--- config.mk ---
export PLATFORM = asap7
export DESIGN_NAME = countdown_timer
export DESIGN_NICKNAME = d
export VERILOG_FILES = /design/src/rtl/countdown_pkg.sv /design/src/rtl/btn_edge.sv /design/src/rtl/countdown_timer.sv
export SDC_FILE = /design/constraint.sdc
export NUM_CORES = 1
export LEC_CHECK = 0
export BUFFER_PORTS_ARGS = -buffer_cell BUFx2_ASAP7_75t_R
export CAP_MARGIN = 30
export CORE_ASPECT_RATIO = 1.4
export CORE_MARGIN = 2.5
export CORE_UTILIZATION = 39
export CORNER = BC
export DETAILED_ROUTE_END_ITERATION = 8
export GPL_TIMING_DRIVEN = 0
export SYNTH_ARGS = -nofsm -noshare
export SYNTH_HDL_FRONTEND = slang
export SYNTH_SLANG_ARGS = --single-unit
export TNS_END_PERCENT = 10
--- constraint.sdc ---
# times in ps, capacitances in fF
create_clock -name clk -period 450 [get_ports clk]
set_clock_uncertainty 20 [all_clocks]
set_input_delay 90 -clock clk [delete_from_list [all_inputs] [get_ports clk]]
set_output_delay 90 -clock clk [all_outputs]
set_load 0.5 [all_outputs]
--- src/rtl/countdown_pkg.sv ---
// Shared types and helpers for the BCD hh:mm:ss countdown timer.
//   - state_e      : top-level operating mode
//   - Dig*         : digit indices within the 24-bit BCD word (0 = sec_1 ... 5 = hr_10)
//   - digit_max()  : largest legal value of a digit, given the current hr_10 and hour range
package countdown_pkg;

  typedef enum logic [1:0] {
    StSet   = 2'd0,
    StRun   = 2'd1,
    StPause = 2'd2,
    StAlarm = 2'd3
  } state_e;

  localparam int unsigned NumDigits = 6;
  localparam int unsigned DigSec1   = 0;
  localparam int unsigned DigSec10  = 1;
  localparam int unsigned DigMin1   = 2;
  localparam int unsigned DigMin10  = 3;
  localparam int unsigned DigHr1    = 4;
  localparam int unsigned DigHr10   = 5;

  // hr_1 is limited only when hr_10 sits at its own maximum (e.g. 2x for a 23-hour range).
  function automatic logic [3:0] digit_max(input int unsigned idx, input logic [3:0] hr10,
                                           input int unsigned hours_max);
    logic [3:0] hr10_max;
    logic [3:0] result;
    hr10_max = 4'(hours_max / 10);
    case (idx)
      DigSec10, DigMin10: result = 4'd5;
      DigHr10:            result = hr10_max;
      DigHr1:             result = (hr10 == hr10_max) ? 4'(hours_max % 10) : 4'd9;
      default:            result = 4'd9;
    endcase
    return result;
  endfunction

endpackage

--- src/rtl/btn_edge.sv ---
// Rising-edge detector for a bundle of already-debounced button levels.
//   clk, reset : clock and asynchronous active-high reset
//   level      : current button levels
//   rise       : one-cycle pulse where level is high and was low on the previous cycle
module btn_edge #(
  parameter int unsigned WIDTH = 1
) (
  input  logic             clk,
  input  logic             reset,
  input  logic [WIDTH-1:0] level,
  output logic [WIDTH-1:0] rise
);

  logic [WIDTH-1:0] level_q;

  always_ff @(posedge clk or posedge reset) begin
    if (reset) begin
      level_q <= '0;
    end else begin
      level_q <= level;
    end
  end

  assign rise = level & ~level_q;

endmodule

--- src/rtl/countdown_timer.sv ---
// BCD hh:mm:ss countdown timer with cursor digit editing, preset load, pause/resume and a
// timed expiry alarm.
//   clk, reset                      : clock, asynchronous active-high reset
//   up/down/left/right/start/load   : debounced button levels (edge-detected here)
//   preset_bcd                      : {hr_10,hr_1,min_10,min_1,sec_10,sec_1} load source
//   time_bcd                        : remaining time, same packing
//   cursor                          : selected digit, 0 = sec_1 ... 5 = hr_10
//   running / paused / done         : high in RUN / PAUSE / ALARM
module countdown_timer
  import countdown_pkg::*;
#(
  parameter int unsigned CLK_HZ    = 50_000_000,
  parameter int unsigned HOURS_MAX = 23,
  parameter int unsigned ALARM_SEC = 5
) (
  input  logic        clk,
  input  logic        reset,
  input  logic        up,
  input  logic        down,
  input  logic        left,
  input  logic        right,
  input  logic        start,
  input  logic        load,
  input  logic [23:0] preset_bcd,
  output logic [23:0] time_bcd,
  output logic [2:0]  cursor,
  output logic        running,
  output logic        paused,
  output logic        done
);

  localparam int unsigned PrescW      = $clog2(CLK_HZ);
  localparam logic [PrescW-1:0] PrescLast = PrescW'(CLK_HZ - 1);
  localparam int unsigned AlarmCycles = ALARM_SEC * CLK_HZ;
  localparam int unsigned AlarmW      = $clog2(AlarmCycles);
  localparam logic [AlarmW-1:0] AlarmLast = AlarmW'(AlarmCycles - 1);

  state_e             state_q, state_d;
  logic [23:0]        time_q, time_d;
  logic [23:0]        saved_q, saved_d;
  logic [2:0]         cursor_q, cursor_d;
  logic [PrescW-1:0]  presc_q, presc_d;
  logic [AlarmW-1:0]  alarm_q, alarm_d;

  logic [5:0] rise;
  logic       rise_start, rise_load, rise_left, rise_right, rise_up, rise_down;

  btn_edge #(
    .WIDTH(6)
  ) u_btn_edge (
    .clk  (clk),
    .reset(reset),
    .level({start, load, left, right, up, down}),
    .rise (rise)
  );

  assign rise_start = rise[5];
  assign rise_load  = rise[4];
  assign rise_left  = rise[3];
  assign rise_right = rise[2];
  assign rise_up    = rise[1];
  assign rise_down  = rise[0];

  // Cursor digit edit: +1/-1 with wrap, then re-clamp hr_1 in case hr_10 moved.
  logic [3:0]  cur_dig, cur_max, edit_val, hr1_max;
  logic [23:0] edit_time;

  always_comb begin
    cur_dig = 4'd0;
    for (int i = 0; i < NumDigits; i++) begin
      if (cursor_q == 3'(i)) cur_dig = time_q[4*i +: 4];
    end
    cur_max = digit_max(32'(cursor_q), time_q[23:20], HOURS_MAX);
    if (rise_up) begin
      edit_val = (cur_dig >= cur_max) ? 4'd0 : cur_dig + 4'd1;
    end else begin
      edit_val = (cur_dig == 4'd0 || cur_dig > cur_max) ? cur_max : cur_dig - 4'd1;
    end
    edit_time = time_q;
    for (int i = 0; i < NumDigits; i++) begin
      if (cursor_q == 3'(i)) edit_time[4*i +: 4] = edit_val;
    end
    hr1_max = digit_max(DigHr1, edit_time[23:20], HOURS_MAX);
    if (edit_time[19:16] > hr1_max) edit_time[19:16] = hr1_max;
  end

  // Preset load: clamp hr_10 first so the hr_1 limit is taken against the clamped value.
  logic [3:0]  load_hr10_max, load_hr10, load_lim;
  logic [23:0] load_time;

  always_comb begin
    load_hr10_max = digit_max(DigHr10, 4'd0, HOURS_MAX);
    load_hr10 = (preset_bcd[23:20] > load_hr10_max) ? load_hr10_max : preset_bcd[23:20];
    load_lim  = 4'd0;
    load_time = '0;
    for (int i = 0; i < NumDigits; i++) begin
      load_lim = digit_max(i, load_hr10, HOURS_MAX);
      load_time[4*i +: 4] = (preset_bcd[4*i +: 4] > load_lim) ? load_lim : preset_bcd[4*i +: 4];
    end
  end

  // One-second BCD borrow chain; borrowing digits reload to 9 (units) or 5 (tens).
  logic [23:0] dec_time;
  logic        dec_borrow;

  always_comb begin
    dec_time   = time_q;
    dec_borrow = 1'b1;
    for (int i = 0; i < NumDigits; i++) begin
      if (dec_borrow) begin
        if (dec_time[4*i +: 4] == 4'd0) begin
          dec_time[4*i +: 4] = (i % 2 == 1) ? 4'd5 : 4'd9;
        end else begin
          dec_time[4*i +: 4] = dec_time[4*i +: 4] - 4'd1;
          dec_borrow         = 1'b0;
        end
      end
    end
  end

  always_comb begin
    state_d  = state_q;
    time_d   = time_q;
    saved_d  = saved_q;
    cursor_d = cursor_q;
    presc_d  = presc_q;
    alarm_d  = alarm_q;
    unique case (state_q)
      StSet: begin
        if (rise_start) begin
          if (time_q != 24'd0) begin
            saved_d = time_q;
            presc_d = '0;
            state_d = StRun;
          end
        end else if (rise_load) begin
          time_d = load_time;
        end else if (rise_left) begin
          cursor_d = (cursor_q == 3'd5) ? 3'd0 : cursor_q + 3'd1;
        end else if (rise_right) begin
          cursor_d = (cursor_q == 3'd0) ? 3'd5 : cursor_q - 3'd1;
        end else if (rise_up || rise_down) begin
          time_d = edit_time;
        end
      end
      StRun: begin
        if (rise_start) begin
          state_d = StPause;
        end else if (presc_q == PrescLast) begin
          presc_d = '0;
          if (time_q != 24'd0) begin
            time_d = dec_time;
            if (dec_time == 24'd0) begin
              state_d = StAlarm;
              alarm_d = '0;
            end
          end
        end else begin
          presc_d = presc_q + PrescW'(1);
        end
      end
      StPause: begin
        // A load rise outranks left/right, so it masks them even though load does nothing here.
        if (rise_start) begin
          state_d = StRun;
        end else if (!rise_load && (rise_left || rise_right)) begin
          state_d = StSet;
          presc_d = '0;
        end
      end
      StAlarm: begin
        if ((|rise) || alarm_q == AlarmLast) begin
          state_d  = StSet;
          time_d   = saved_q;
          cursor_d = 3'd0;
          presc_d  = '0;
          alarm_d  = '0;
        end else begin
          alarm_d = alarm_q + AlarmW'(1);
        end
      end
      default: state_d = StSet;
    endcase
  end

  always_ff @(posedge clk or posedge reset) begin
    if (reset) begin
      state_q  <= StSet;
      time_q   <= '0;
      saved_q  <= '0;
      cursor_q <= '0;
      presc_q  <= '0;
      alarm_q  <= '0;
    end else begin
      state_q  <= state_d;
      time_q   <= time_d;
      saved_q  <= saved_d;
      cursor_q <= cursor_d;
      presc_q  <= presc_d;
      alarm_q  <= alarm_d;
    end
  end

  assign time_bcd = time_q;
  assign cursor   = cursor_q;
  assign running  = (state_q == StRun);
  assign paused   = (state_q == StPause);
  assign done     = (state_q == StAlarm);

endmodule
==> results of run 1 <==
Yosys cell counts (all sizes together) (3+ instances only):
cell type and instances:
DFFASRHQN 113, NAND3 3, AOI21 12, OA22 6, INV 68, OAI22 7
AOI211 11, AO32 7, OR5 8, OAI21 46, AND3 50, OR2 26
AO221 6, NOR2 21, AO21 60, AND4 18, XOR2 14, BUF 44
XNOR2 10, OA21 58, NAND2 68, OR4 12, AND2 48, OR3 55
NOR3 3, OA211 23, OA222 6, AND5 5
registers in the layout (all words and copies together) (netlist names):
name                count
alarm_q                28
presc_q                26
saved_q                24
time_bcd               24
u_btn_edge.level_q      6
cursor                  3
state_q                 2
stage by stage:
step	instances	setup slack (ps)
floorplan	935	61.9
global placement	1142	34.7
detailed placement	1143	35.8
CTS	1175	32.1
global route	1176	16.9
finish	1176	27.4
how the worst min path moves through the flow:
stage / endpoint / depth (start not counted) / start
after floorplan: saved_q[22]$_DFFE_PP0P_ / 1 / saved_q[22]$_DFFE_PP0P_
after global placement: saved_q[22]$_DFFE_PP0P_ / 1 / saved_q[22]$_DFFE_PP0P_
after detailed placement: saved_q[22]$_DFFE_PP0P_ / 1 / saved_q[22]$_DFFE_PP0P_
after CTS: u_btn_edge.level_q[0]$_DFF_PP0_ / 1 / down
after global routing: u_btn_edge.level_q[0]$_DFF_PP0_ / 1 / down
final: u_btn_edge.level_q[0]$_DFF_PP0_ / 1 / down
power groups by stage:
| stage | sequential (mW) | combinational (mW) | clock (mW) |
|---|---|---|---|
| finish | 0.552 | 1.63 | 0.444 |
| global route | 0.560 | 1.70 | 0.460 |
| CTS | 0.553 | 1.63 | 0.446 |
| detailed placement | 0.558 | 1.62 | 0 |
| global placement | 0.562 | 1.62 | 0 |
| floorplan | 0.545 | 1.37 | 0 |
routing by layer:
| metal | track usage [%] | part of all wire, % | vias to the layer above |
|---|---|---|---|
| M7 | 0 | 0 | - |
| M3 | 15.6 | 53 | 428 |
| M6 | 0 | 0 | 0 |
| M4 | 2.13 | 7.7 | 77 |
| M5 | 1.99 | 3.0 | 0 |
| M2 | 15.1 | 36 | 4980 |
| M1 | - | - | 3211 |
layout make-up:
type                    instances  area [sq um]
clock inverters                11          1.15
repair buffers                 63          5.09
well taps                     146          4.26
plain buffers                  44          3.53
clock buffers                  21          3.98
tie cells                     113          4.94
multi-input cells             597          63.3
inverters                      68          3.05
fillers                      1569           150
flip-flops and latches        113          42.8
logic make-up (layout without fill, tap and decap cells):
| logic type | Yosys count | count (layout) | share of synthesized area, % |
|---|---|---|---|
| compound gates | 254 | 254 | 26.3 |
| xor+xnor | 24 | 24 | 3.44 |
| fa+ha+maj | 2 | 2 | 0.233 |
| buf+inv | 112 | 207 | 5.81 |
| flops | 113 | 113 | 38.0 |
| other cells | 1 | 113 | 0.0388 |
| simple gates | 317 | 317 | 26.2 |
placed cells by master (no fill, tap or decap), types with 3 or more instances in the layout:
| cell | n |
|---|---|
| TIEHIx1 | 113 |
| XNOR2x2 | 10 |
| NOR3x1 | 3 |
| BUFx10 | 16 |
| OA21x2 | 58 |
| AOI21x1 | 12 |
| INVx2 | 3 |
| BUFx2 | 99 |
| AOI211x1 | 11 |
| OR3x1 | 45 |
| INVx4 | 5 |
| OR3x2 | 7 |
| BUFx3 | 4 |
| AND4x1 | 17 |
| OA22x2 | 6 |
| OR2x2 | 25 |
| OAI21x1 | 46 |
| OR4x1 | 11 |
| BUFx6f | 3 |
| OR3x4 | 3 |
| AND3x1 | 50 |
| INVx1 | 64 |
| OA222x2 | 6 |
| DFFASRHQNx1 | 113 |
| OR5x1 | 7 |
| AO32x1 | 7 |
| NOR2x1 | 21 |
| AND5x1 | 4 |
| NAND2x1 | 68 |
| AND2x2 | 46 |
| INVx3 | 5 |
| XOR2x2 | 12 |
| OAI22x1 | 7 |
| NAND3x1 | 3 |
| AO21x1 | 60 |
| OA211x2 | 23 |
| AO221x1 | 6 |
==> results.json, run 1 <==
{
  "crit_start": "cursor[1]$_DFFE_PP0P_",
  "ff2ff_path_depth": 13,
  "leakagePower_nw": 68.1,
  "ys_ff_latch": 113,
  "timing.rr.start": "cursor[1]$_DFFE_PP0P_",
  "synth_area_sq_um": 113,
  "io_pins": 62,
  "cp_max_fo": 10,
  "crit_type": "flip-flop to flip-flop",
  "ir_worst_vdd_mv": 5.24,
  "dp_hpwl_mm": 2.21,
  "dr.pass1.iters": 4,
  "report.power.total_mw": 2.63,
  "cts_root_buf": "BUFx4",
  "grt_max_degree": 60,
  "final_layout_size_suffix_gt1_share_pct": 34.5,
  "p_int_mw": 1.46,
  "grt_use_total_pct": 7.20,
  "postCtsHoldBufs": 0,
  "cp_top_family": "compound AO/OA/AOI/OAI gates",
  "cts.repair.resized": 0,
  "outcome": "finished, final reports clean",
  "hold_ws_ps": 5.16,
  "power.density_nw_per_um2": 19900,
  "wl_m4_microns": 225,
  "setup_viol": 0,
  "cp-endpoint": "time_bcd[16]$_DFFE_PP0P_",
  "pwr-share-seq_pct": 21.0,
  "wl_m3_mm": 1.54,
  "antennaDiodeCount": 0,
  "dieArea_sq_um": 487,
  "postSynthCellCount": 823,
  "cp_num_cells": 13,
  "yosys.area.top_type": "DFFASRHQNx1",
  "startpoint_type": "flip-flop",
  "yosysUniqueCellTypes": 50,
  "p_switching_mw": 1.16,
  "clk_latency_ps": 64,
  "overflow": 0,
  "post-route-min-period_ps": 423,
  "worstSetupEndpointType": "flip-flop",
  "arrival_ps": 449,
  "layout.nets": 1049,
  "swShare_pct": 44.2,
  "grt_pass1_vias": 7757,
  "die_w_microns": 19.4,
  "h-tree-depth": 4,
  "cp_cell_sequence": "BUFx4f, NAND2x1, NOR2x1, AO221x1, NOR2x1, AND3x1, AO221x1, AND4x1, AOI221x1, AO21x1, AO32x1, AO221x1, AOI22x1",
  "drt-initial-drc-count": 198,
  "maxCapViolCount": 0,
  "fmax_mhz": 2370,
  "cts.clk_slew.worst_paths_ps": 12,
  "yosysTopAreaCellShare_pct": 38.0,
  "synth_async_sr_flop_share_pct": 100,
  "min-delay-path-class": "input port to flip-flop",
  "yosysSeqAreaShare_pct": 38.0,
  "synth_ff_type": "DFFASRHQNx1",
  "syn_to_final_growth_pct": 17.2,
  "stdcell_area_sq_um": 132,
  "combPwrFrac_pct": 62.1,
  "synthTopCellsByArea": "DFFASRHQNx1 38%, NAND2x1 5.3%, OA21x2 5.2%",
  "cts_setup_buffers": 0,
  "required_ps": 476,
  "syn_area_per_cell_sq_um": 0.137,
  "cts_tree": "built",
  "vias_per_cell": 7.39,
  "fin_util_pct": 46.9,
  "drt-m2-wl_mm": 1.06,
  "drc_errors": 0,
  "path_common_cell": "AO221x1",
  "num_vias": 8696,
  "period_share_pct": 93.9,
  "regToRegSetupSlack_ps": 27,
  "grt_pass1_wl_mm": 4.43,
  "initial_core_util_pct": 40.0,
  "routed_wl_mm": 2.91,
  "path_buf_inv": 1,
  "rows": 73,
  "cts_sinks": 113,
  "yosysWarningCount": 1,
  "gp_congestion": 0.590,
  "postRouteAntennaNets": 0,
  "wl_per_cell_microns": 2.47,
  "cpMaxStageDelayCell": "DFFASRHQNx1",
  "cts.path.max_buffers": 2,
  "slew_violations": 0,
  "rr_endpoint": "time_bcd[16]$_DFFE_PP0P_",
  "worstMarginPinSlew_ps": 88.9,
  "max_slew_margin_pct": 72.2,
  "clockPowerShare_pct": 16.9,
  "coreArea_sq_um": 282,
  "slowest_delay_ps": 47,
  "rsz0062_at_grt": "no",
  "place_area_sq_um": 127,
  "cts_buffers": 17,
  "hold_viol_final": 0,
  "die_y_microns": 25.1,
  "final.setup.tns_ps": 0,
  "io_buffers": 61
}
Power figures use the tool's default switching activity.
==> run 2, diff against run 1 <==
--- a/config.mk
+++ b/config.mk
@@ -9,10 +9,11 @@
 export CAP_MARGIN = 30
 export CORE_ASPECT_RATIO = 1.4
 export CORE_MARGIN = 2.5
-export CORE_UTILIZATION = 39
+export CORE_UTILIZATION = 61
 export CORNER = BC
 export DETAILED_ROUTE_END_ITERATION = 8
 export GPL_TIMING_DRIVEN = 0
+export PLACE_DENSITY = 0.82
 export SYNTH_ARGS = -nofsm -noshare
 export SYNTH_HDL_FRONTEND = slang
 export SYNTH_SLANG_ARGS = --single-unit
==> results.json, run 2 (synthesis results as in run 1) <==
{
  "cts.path.max_buffers": 2,
  "rsz0062_at_grt": "no",
  "gp_congestion": 0.593,
  "h-tree-depth": 4,
  "cts.clk_slew.worst_paths_ps": 11,
  "postRouteAntennaNets": 0,
  "dp_hpwl_mm": 1.97,
  "dr.pass1.iters": 4,
  "dieArea_sq_um": 348,
  "final.setup.tns_ps": 0,
  "grt_use_total_pct": 9.12,
  "grt_pass1_wl_mm": 4.08,
  "wl_per_cell_microns": 2.25,
  "largestRegisters": "alarm_q x28, presc_q x26",
  "die_y_microns": 21.1,
  "syn_to_final_growth_pct": 15.9,
  "cts_setup_buffers": 0,
  "grt_max_degree": 60,
  "maxCapViolCount": 0,
  "arrival_ps": 445,
  "die_w_microns": 16.5,
  "io_buffers": 61,
  "worstSetupEndpointType": "flip-flop",
  "path_common_cell": "AO221x1",
  "cts.repair.resized": 0,
  "largest_register_ffs": 28,
  "hold_start": "down",
  "required_ps": 474,
  "rows": 58,
  "report.power.total_mw": 2.60,
  "fmax_mhz": 2370,
  "cts_root_buf": "BUFx4",
  "fin_util_pct": 72.9,
  "regToRegSetupSlack_ps": 29,
  "setup_viol": 0,
  "num_vias": 8813,
  "postCtsHoldBufs": 0,
  "cpMaxStageDelayCell": "DFFASRHQNx1",
  "vias_per_cell": 7.70,
  "rr_endpoint": "time_bcd[16]$_DFFE_PP0P_",
  "drc_errors": 0,
  "coreArea_sq_um": 179,
  "layout.nets": 1048,
  "max_slew_margin_pct": 59.6,
  "path_buf_inv": 1,
  "post-route-min-period_ps": 421,
  "antennaDiodeCount": 0,
  "min-delay-path-class": "input port to flip-flop",
  "final_layout_size_suffix_gt1_share_pct": 34.4,
  "cts_buffers": 17,
  "dp.cells": 1113,
  "outcome": "finished, final reports clean",
  "power.density_nw_per_um2": 19900,
  "cp_max_fo": 10,
  "ir_worst_vdd_mv": 5.52,
  "stdcell_area_sq_um": 131,
  "hold_path_depth": 1,
  "slew_violations": 0,
  "cp_top_family": "compound AO/OA/AOI/OAI gates",
  "ff2ff_path_depth": 13,
  "grt_pass1_vias": 7875,
  "place_area_sq_um": 126,
  "hold_viol_final": 0,
  "worstMarginPinSlew_ps": 129,
  "timing.rr.start": "cursor[1]$_DFFE_PP0P_",
  "initial_core_util_pct": 62.9,
  "cts_sinks": 113,
  "routed_wl_mm": 2.57,
  "drt-initial-drc-count": 267,
  "startpoint_type": "flip-flop",
  "largest-register": "alarm_q",
  "cts_tree": "built",
  "whs_endpoint": "u_btn_edge.level_q[0]$_DFF_PP0_",
  "crit_type": "flip-flop to flip-flop",
  "layout.cells.non_filler": 1145,
  "period_share_pct": 93.6,
  "cp_cell_sequence": "BUFx4f, NAND2x1, NOR2x1, AO221x1, NOR2x1, AND3x1, AO221x1, AND4x1, AOI221x1, AO21x1, AO32x1, AO221x1, AOI22x1",
  "slowest_delay_ps": 47,
  "leakagePower_nw": 67.7,
  "io_pins": 62,
  "clk_latency_ps": 65,
  "final_cell_mix": "113 x DFFASRHQNx1, 113 x TIEHIx1, 99 x BUFx2, 68 x NAND2x1, 64 x INVx1",
  "overflow": 0
}
## run 2: changes by cell type in the layout (fill, tap and decap cells not counted), sizes merged
cell / delta
BUF: -1
INV: +1
CKINVDC: -1
## run 2: how the worst max path moves through the flow
stage / startpoint / to / slack (ps) / cells after the start
6_report: cursor[1]$_DFFE_PP0P_ / time_bcd[16]$_DFFE_PP0P_ / 29 / 13
5_1_grt: cursor[1]$_DFFE_PP0P_ / time_bcd[16]$_DFFE_PP0P_ / 13 / 13
4_1_cts: cursor[1]$_DFFE_PP0P_ / time_bcd[16]$_DFFE_PP0P_ / 32 / 13
3_5_place_dp: cursor[1]$_DFFE_PP0P_ / time_bcd[16]$_DFFE_PP0P_ / 35 / 13
3_3_place_gp: cursor[1]$_DFFE_PP0P_ / time_bcd[16]$_DFFE_PP0P_ / 36 / 13
2_1_floorplan: presc_q[0]$_DFFE_PP0P_ / presc_q[23]$_DFFE_PP0P_ / 62 / 12
## run 2: power breakdown
group	switching, mW	internal (mW)
Sequential	0.105	0.449
Combinational	0.858	0.755
Clock	0.177	0.255
Total	1.14	1.46
## run 2: area by class of cell
class                           instances  area, sq um
Timing Repair Buffer                   62         4.77
Inverter                               68         3.05
Clock inverter                         11        0.948
Multi-Input combinational cell        597         63.3
Buffer                                 44         3.53
Fill cell                            1009         48.6
Tie cell                              113         4.94
Sequential cell                       113         42.8
Tap cell                              116         3.38
Clock buffer                           21         3.92
## run 2: per-layer routing
metal	wire, microns	global-route usage [%]
M4	341	2.86
M2	821	19.5
M6	0	0
M3	1340	19.5
M7	0	0
M5	71	2.32
## run 2: through the flow
stage | hold WS (ps) | setup WS [ps]
floorplan | 17.5 | 61.9
global placement | 19.8 | 36.1
detailed placement | 19.7 | 35.2
CTS | 6.64 | 31.7
global route | 1.74 | 13.0
finish | 6.00 | 28.7
## run 2: worst reg2reg max path: cells and delay by family, from the launching register on
| kind | cells | stage delay (ps) |
|---|---|---|
| compound gates | 7 | 188 |
| simple gates | 5 | 127 |
| flops | 1 | 47 |
| buf+inv | 1 | 23 |
==> run 3, diff against run 2 <==
--- a/config.mk
+++ b/config.mk
@@ -5,7 +5,7 @@
 export SDC_FILE = /design/constraint.sdc
 export NUM_CORES = 1
 export LEC_CHECK = 0
-export BUFFER_PORTS_ARGS = -buffer_cell BUFx2_ASAP7_75t_R
+export BUFFER_PORTS_ARGS = -buffer_cell BUFx3_ASAP7_75t_R
 export CAP_MARGIN = 30
 export CORE_ASPECT_RATIO = 1.4
 export CORE_MARGIN = 2.5
==> results.json, run 3 (synthesis results as in run 1) <==
{
  "cts.repair.resized": 0,
  "rows": 58,
  "cts.clk_slew.worst_paths_ps": 10,
  "io_buffers": 61,
  "crit_type": "flip-flop to flip-flop",
  "power.density_nw_per_um2": 20100,
  "num_vias": 8737,
  "dp.cells": 1114,
  "maxCapViolCount": 0,
  "layout.cells.non_filler": 1146,
  "leakagePower_nw": 69.9,
  "overflow": 0,
  "dr.pass1.iters": 4,
  "routed_wl_mm": 2.60,
  "largest_register_ffs": 28,
  "rsz0062_at_grt": "no",
  "layout.nets": 1049,
  "place_area_sq_um": 127,
  "gp_congestion": 0.593,
  "cts_buffers": 17,
  "vias_per_cell": 7.62,
  "grt_use_total_pct": 9.17,
  "drt-initial-drc-count": 258,
  "stdcell_area_sq_um": 132,
  "h-tree-depth": 4,
  "post-route-min-period_ps": 422,
  "outcome": "finished, final reports clean",
  "slowest_delay_ps": 47,
  "drc_errors": 0,
  "grt_pass1_vias": 7919,
  "wl_per_cell_microns": 2.27,
  "startpoint_type": "flip-flop",
  "die_y_microns": 21.1,
  "cp_cell_sequence": "BUFx4f, NAND2x1, NOR2x1, AO221x1, NOR2x1, AND3x1, AO221x1, AND4x1, AOI221x1, AO21x1, AO32x1, AO221x1, AOI22x1",
  "path_buf_inv": 1,
  "period_share_pct": 93.8,
  "largest-register": "alarm_q",
  "final_cell_mix": "113 x DFFASRHQNx1, 113 x TIEHIx1, 68 x NAND2x1, 65 x BUFx3, 64 x INVx1",
  "pwr-share-seq_pct": 20.9,
  "fmax_mhz": 2370,
  "clockPowerShare_pct": 17.5,
  "cts_root_buf": "BUFx4",
  "cpMaxStageDelayCell": "DFFASRHQNx1",
  "cts.path.max_buffers": 2,
  "cts_tree": "built",
  "max_slew_margin_pct": 72.4,
  "postCtsHoldBufs": 0,
  "syn_to_final_growth_pct": 17.3,
  "grt_pass1_wl_mm": 4.09,
  "path_common_cell": "AO221x1",
  "grt_max_degree": 49,
  "hold_viol_final": 0,
  "cp_top_family": "compound AO/OA/AOI/OAI gates",
  "required_ps": 476,
  "final.setup.tns_ps": 0,
  "swShare_pct": 43.1,
  "cts_sinks": 113,
  "slew_violations": 0,
  "p_int_mw": 1.51,
  "initial_core_util_pct": 62.9,
  "min-delay-path-class": "input port to flip-flop",
  "antennaDiodeCount": 0,
  "setup_viol": 0,
  "worstMarginPinSlew_ps": 88.2,
  "cp_max_fo": 10,
  "dp_hpwl_mm": 2.00,
  "arrival_ps": 448,
  "largestRegisters": "alarm_q x28, presc_q x26",
  "fin_util_pct": 73.8,
  "die_w_microns": 16.5,
  "postRouteAntennaNets": 0,
  "io_pins": 62,
  "worstSetupEndpointType": "flip-flop",
  "coreArea_sq_um": 179,
  "final_layout_size_suffix_gt1_share_pct": 34.5,
  "p_switching_mw": 1.14,
  "ir_worst_vdd_mv": 5.58,
  "combPwrFrac_pct": 61.6,
  "clk_latency_ps": 64,
  "cts_setup_buffers": 0,
  "dieArea_sq_um": 348
}
## run 3: area by class of cell
class	instances	area [sq um]
Clock buffer	23	4.45
Sequential cell	113	42.8
Tap cell	116	3.38
Clock inverter	9	0.816
Inverter	68	3.05
Fill cell	964	47.0
Multi-Input combinational cell	597	63.3
Buffer	44	3.53
Tie cell	113	4.94
Timing Repair Buffer	63	5.98
## run 3: metal layers
layer  global-route usage (%)  wire length, microns
M4                       2.96                   331
M3                       19.9                  1370
M6                          0                     0
M7                          0                     0
M5                       1.93                    50
M2                       19.6                   844
## run 3: power by group through the flow
stage	registers, mW	logic (mW)	clock network, mW
after floorplan	0.545	1.37	0
after detailed placement	0.558	1.62	0
after global routing	0.560	1.70	0.478
after global placement	0.561	1.61	0
final	0.554	1.64	0.464
after CTS	0.553	1.63	0.465
## run 3: path summary, 6_finish.rpt
check / slack [ps] / to / start / cells past startpoint
max: 28 / time_bcd[16]$_DFFE_PP0P_ / cursor[1]$_DFFE_PP0P_ / 13
min: 6 / u_btn_edge.level_q[3]$_DFF_PP0_ / left / 1
max reg2reg: 28 / time_bcd[16]$_DFFE_PP0P_ / cursor[1]$_DFFE_PP0P_ / 13
min reg2reg: 21 / saved_q[22]$_DFFE_PP0P_ / saved_q[22]$_DFFE_PP0P_ / 1
max in group asynchronous: 323 / saved_q[4]$_DFFE_PP0P_ / reset / 3
min in group asynchronous: 19 / presc_q[1]$_DFFE_PP0P_ / reset / 2
## run 3: stage by stage
| stage | total power, mW | setup slack (ps) | hold WS, ps |
|---|---|---|---|
| finish | 2.66 | 27.8 | 6.47 |
| global route | 2.74 | 15.1 | 2.93 |
| CTS | 2.65 | 32.3 | 4.68 |
| detailed placement | 2.18 | 34.2 | 20.3 |
| global placement | 2.17 | 36.4 | 20.2 |
| floorplan | 1.91 | 61.9 | 17.5 |
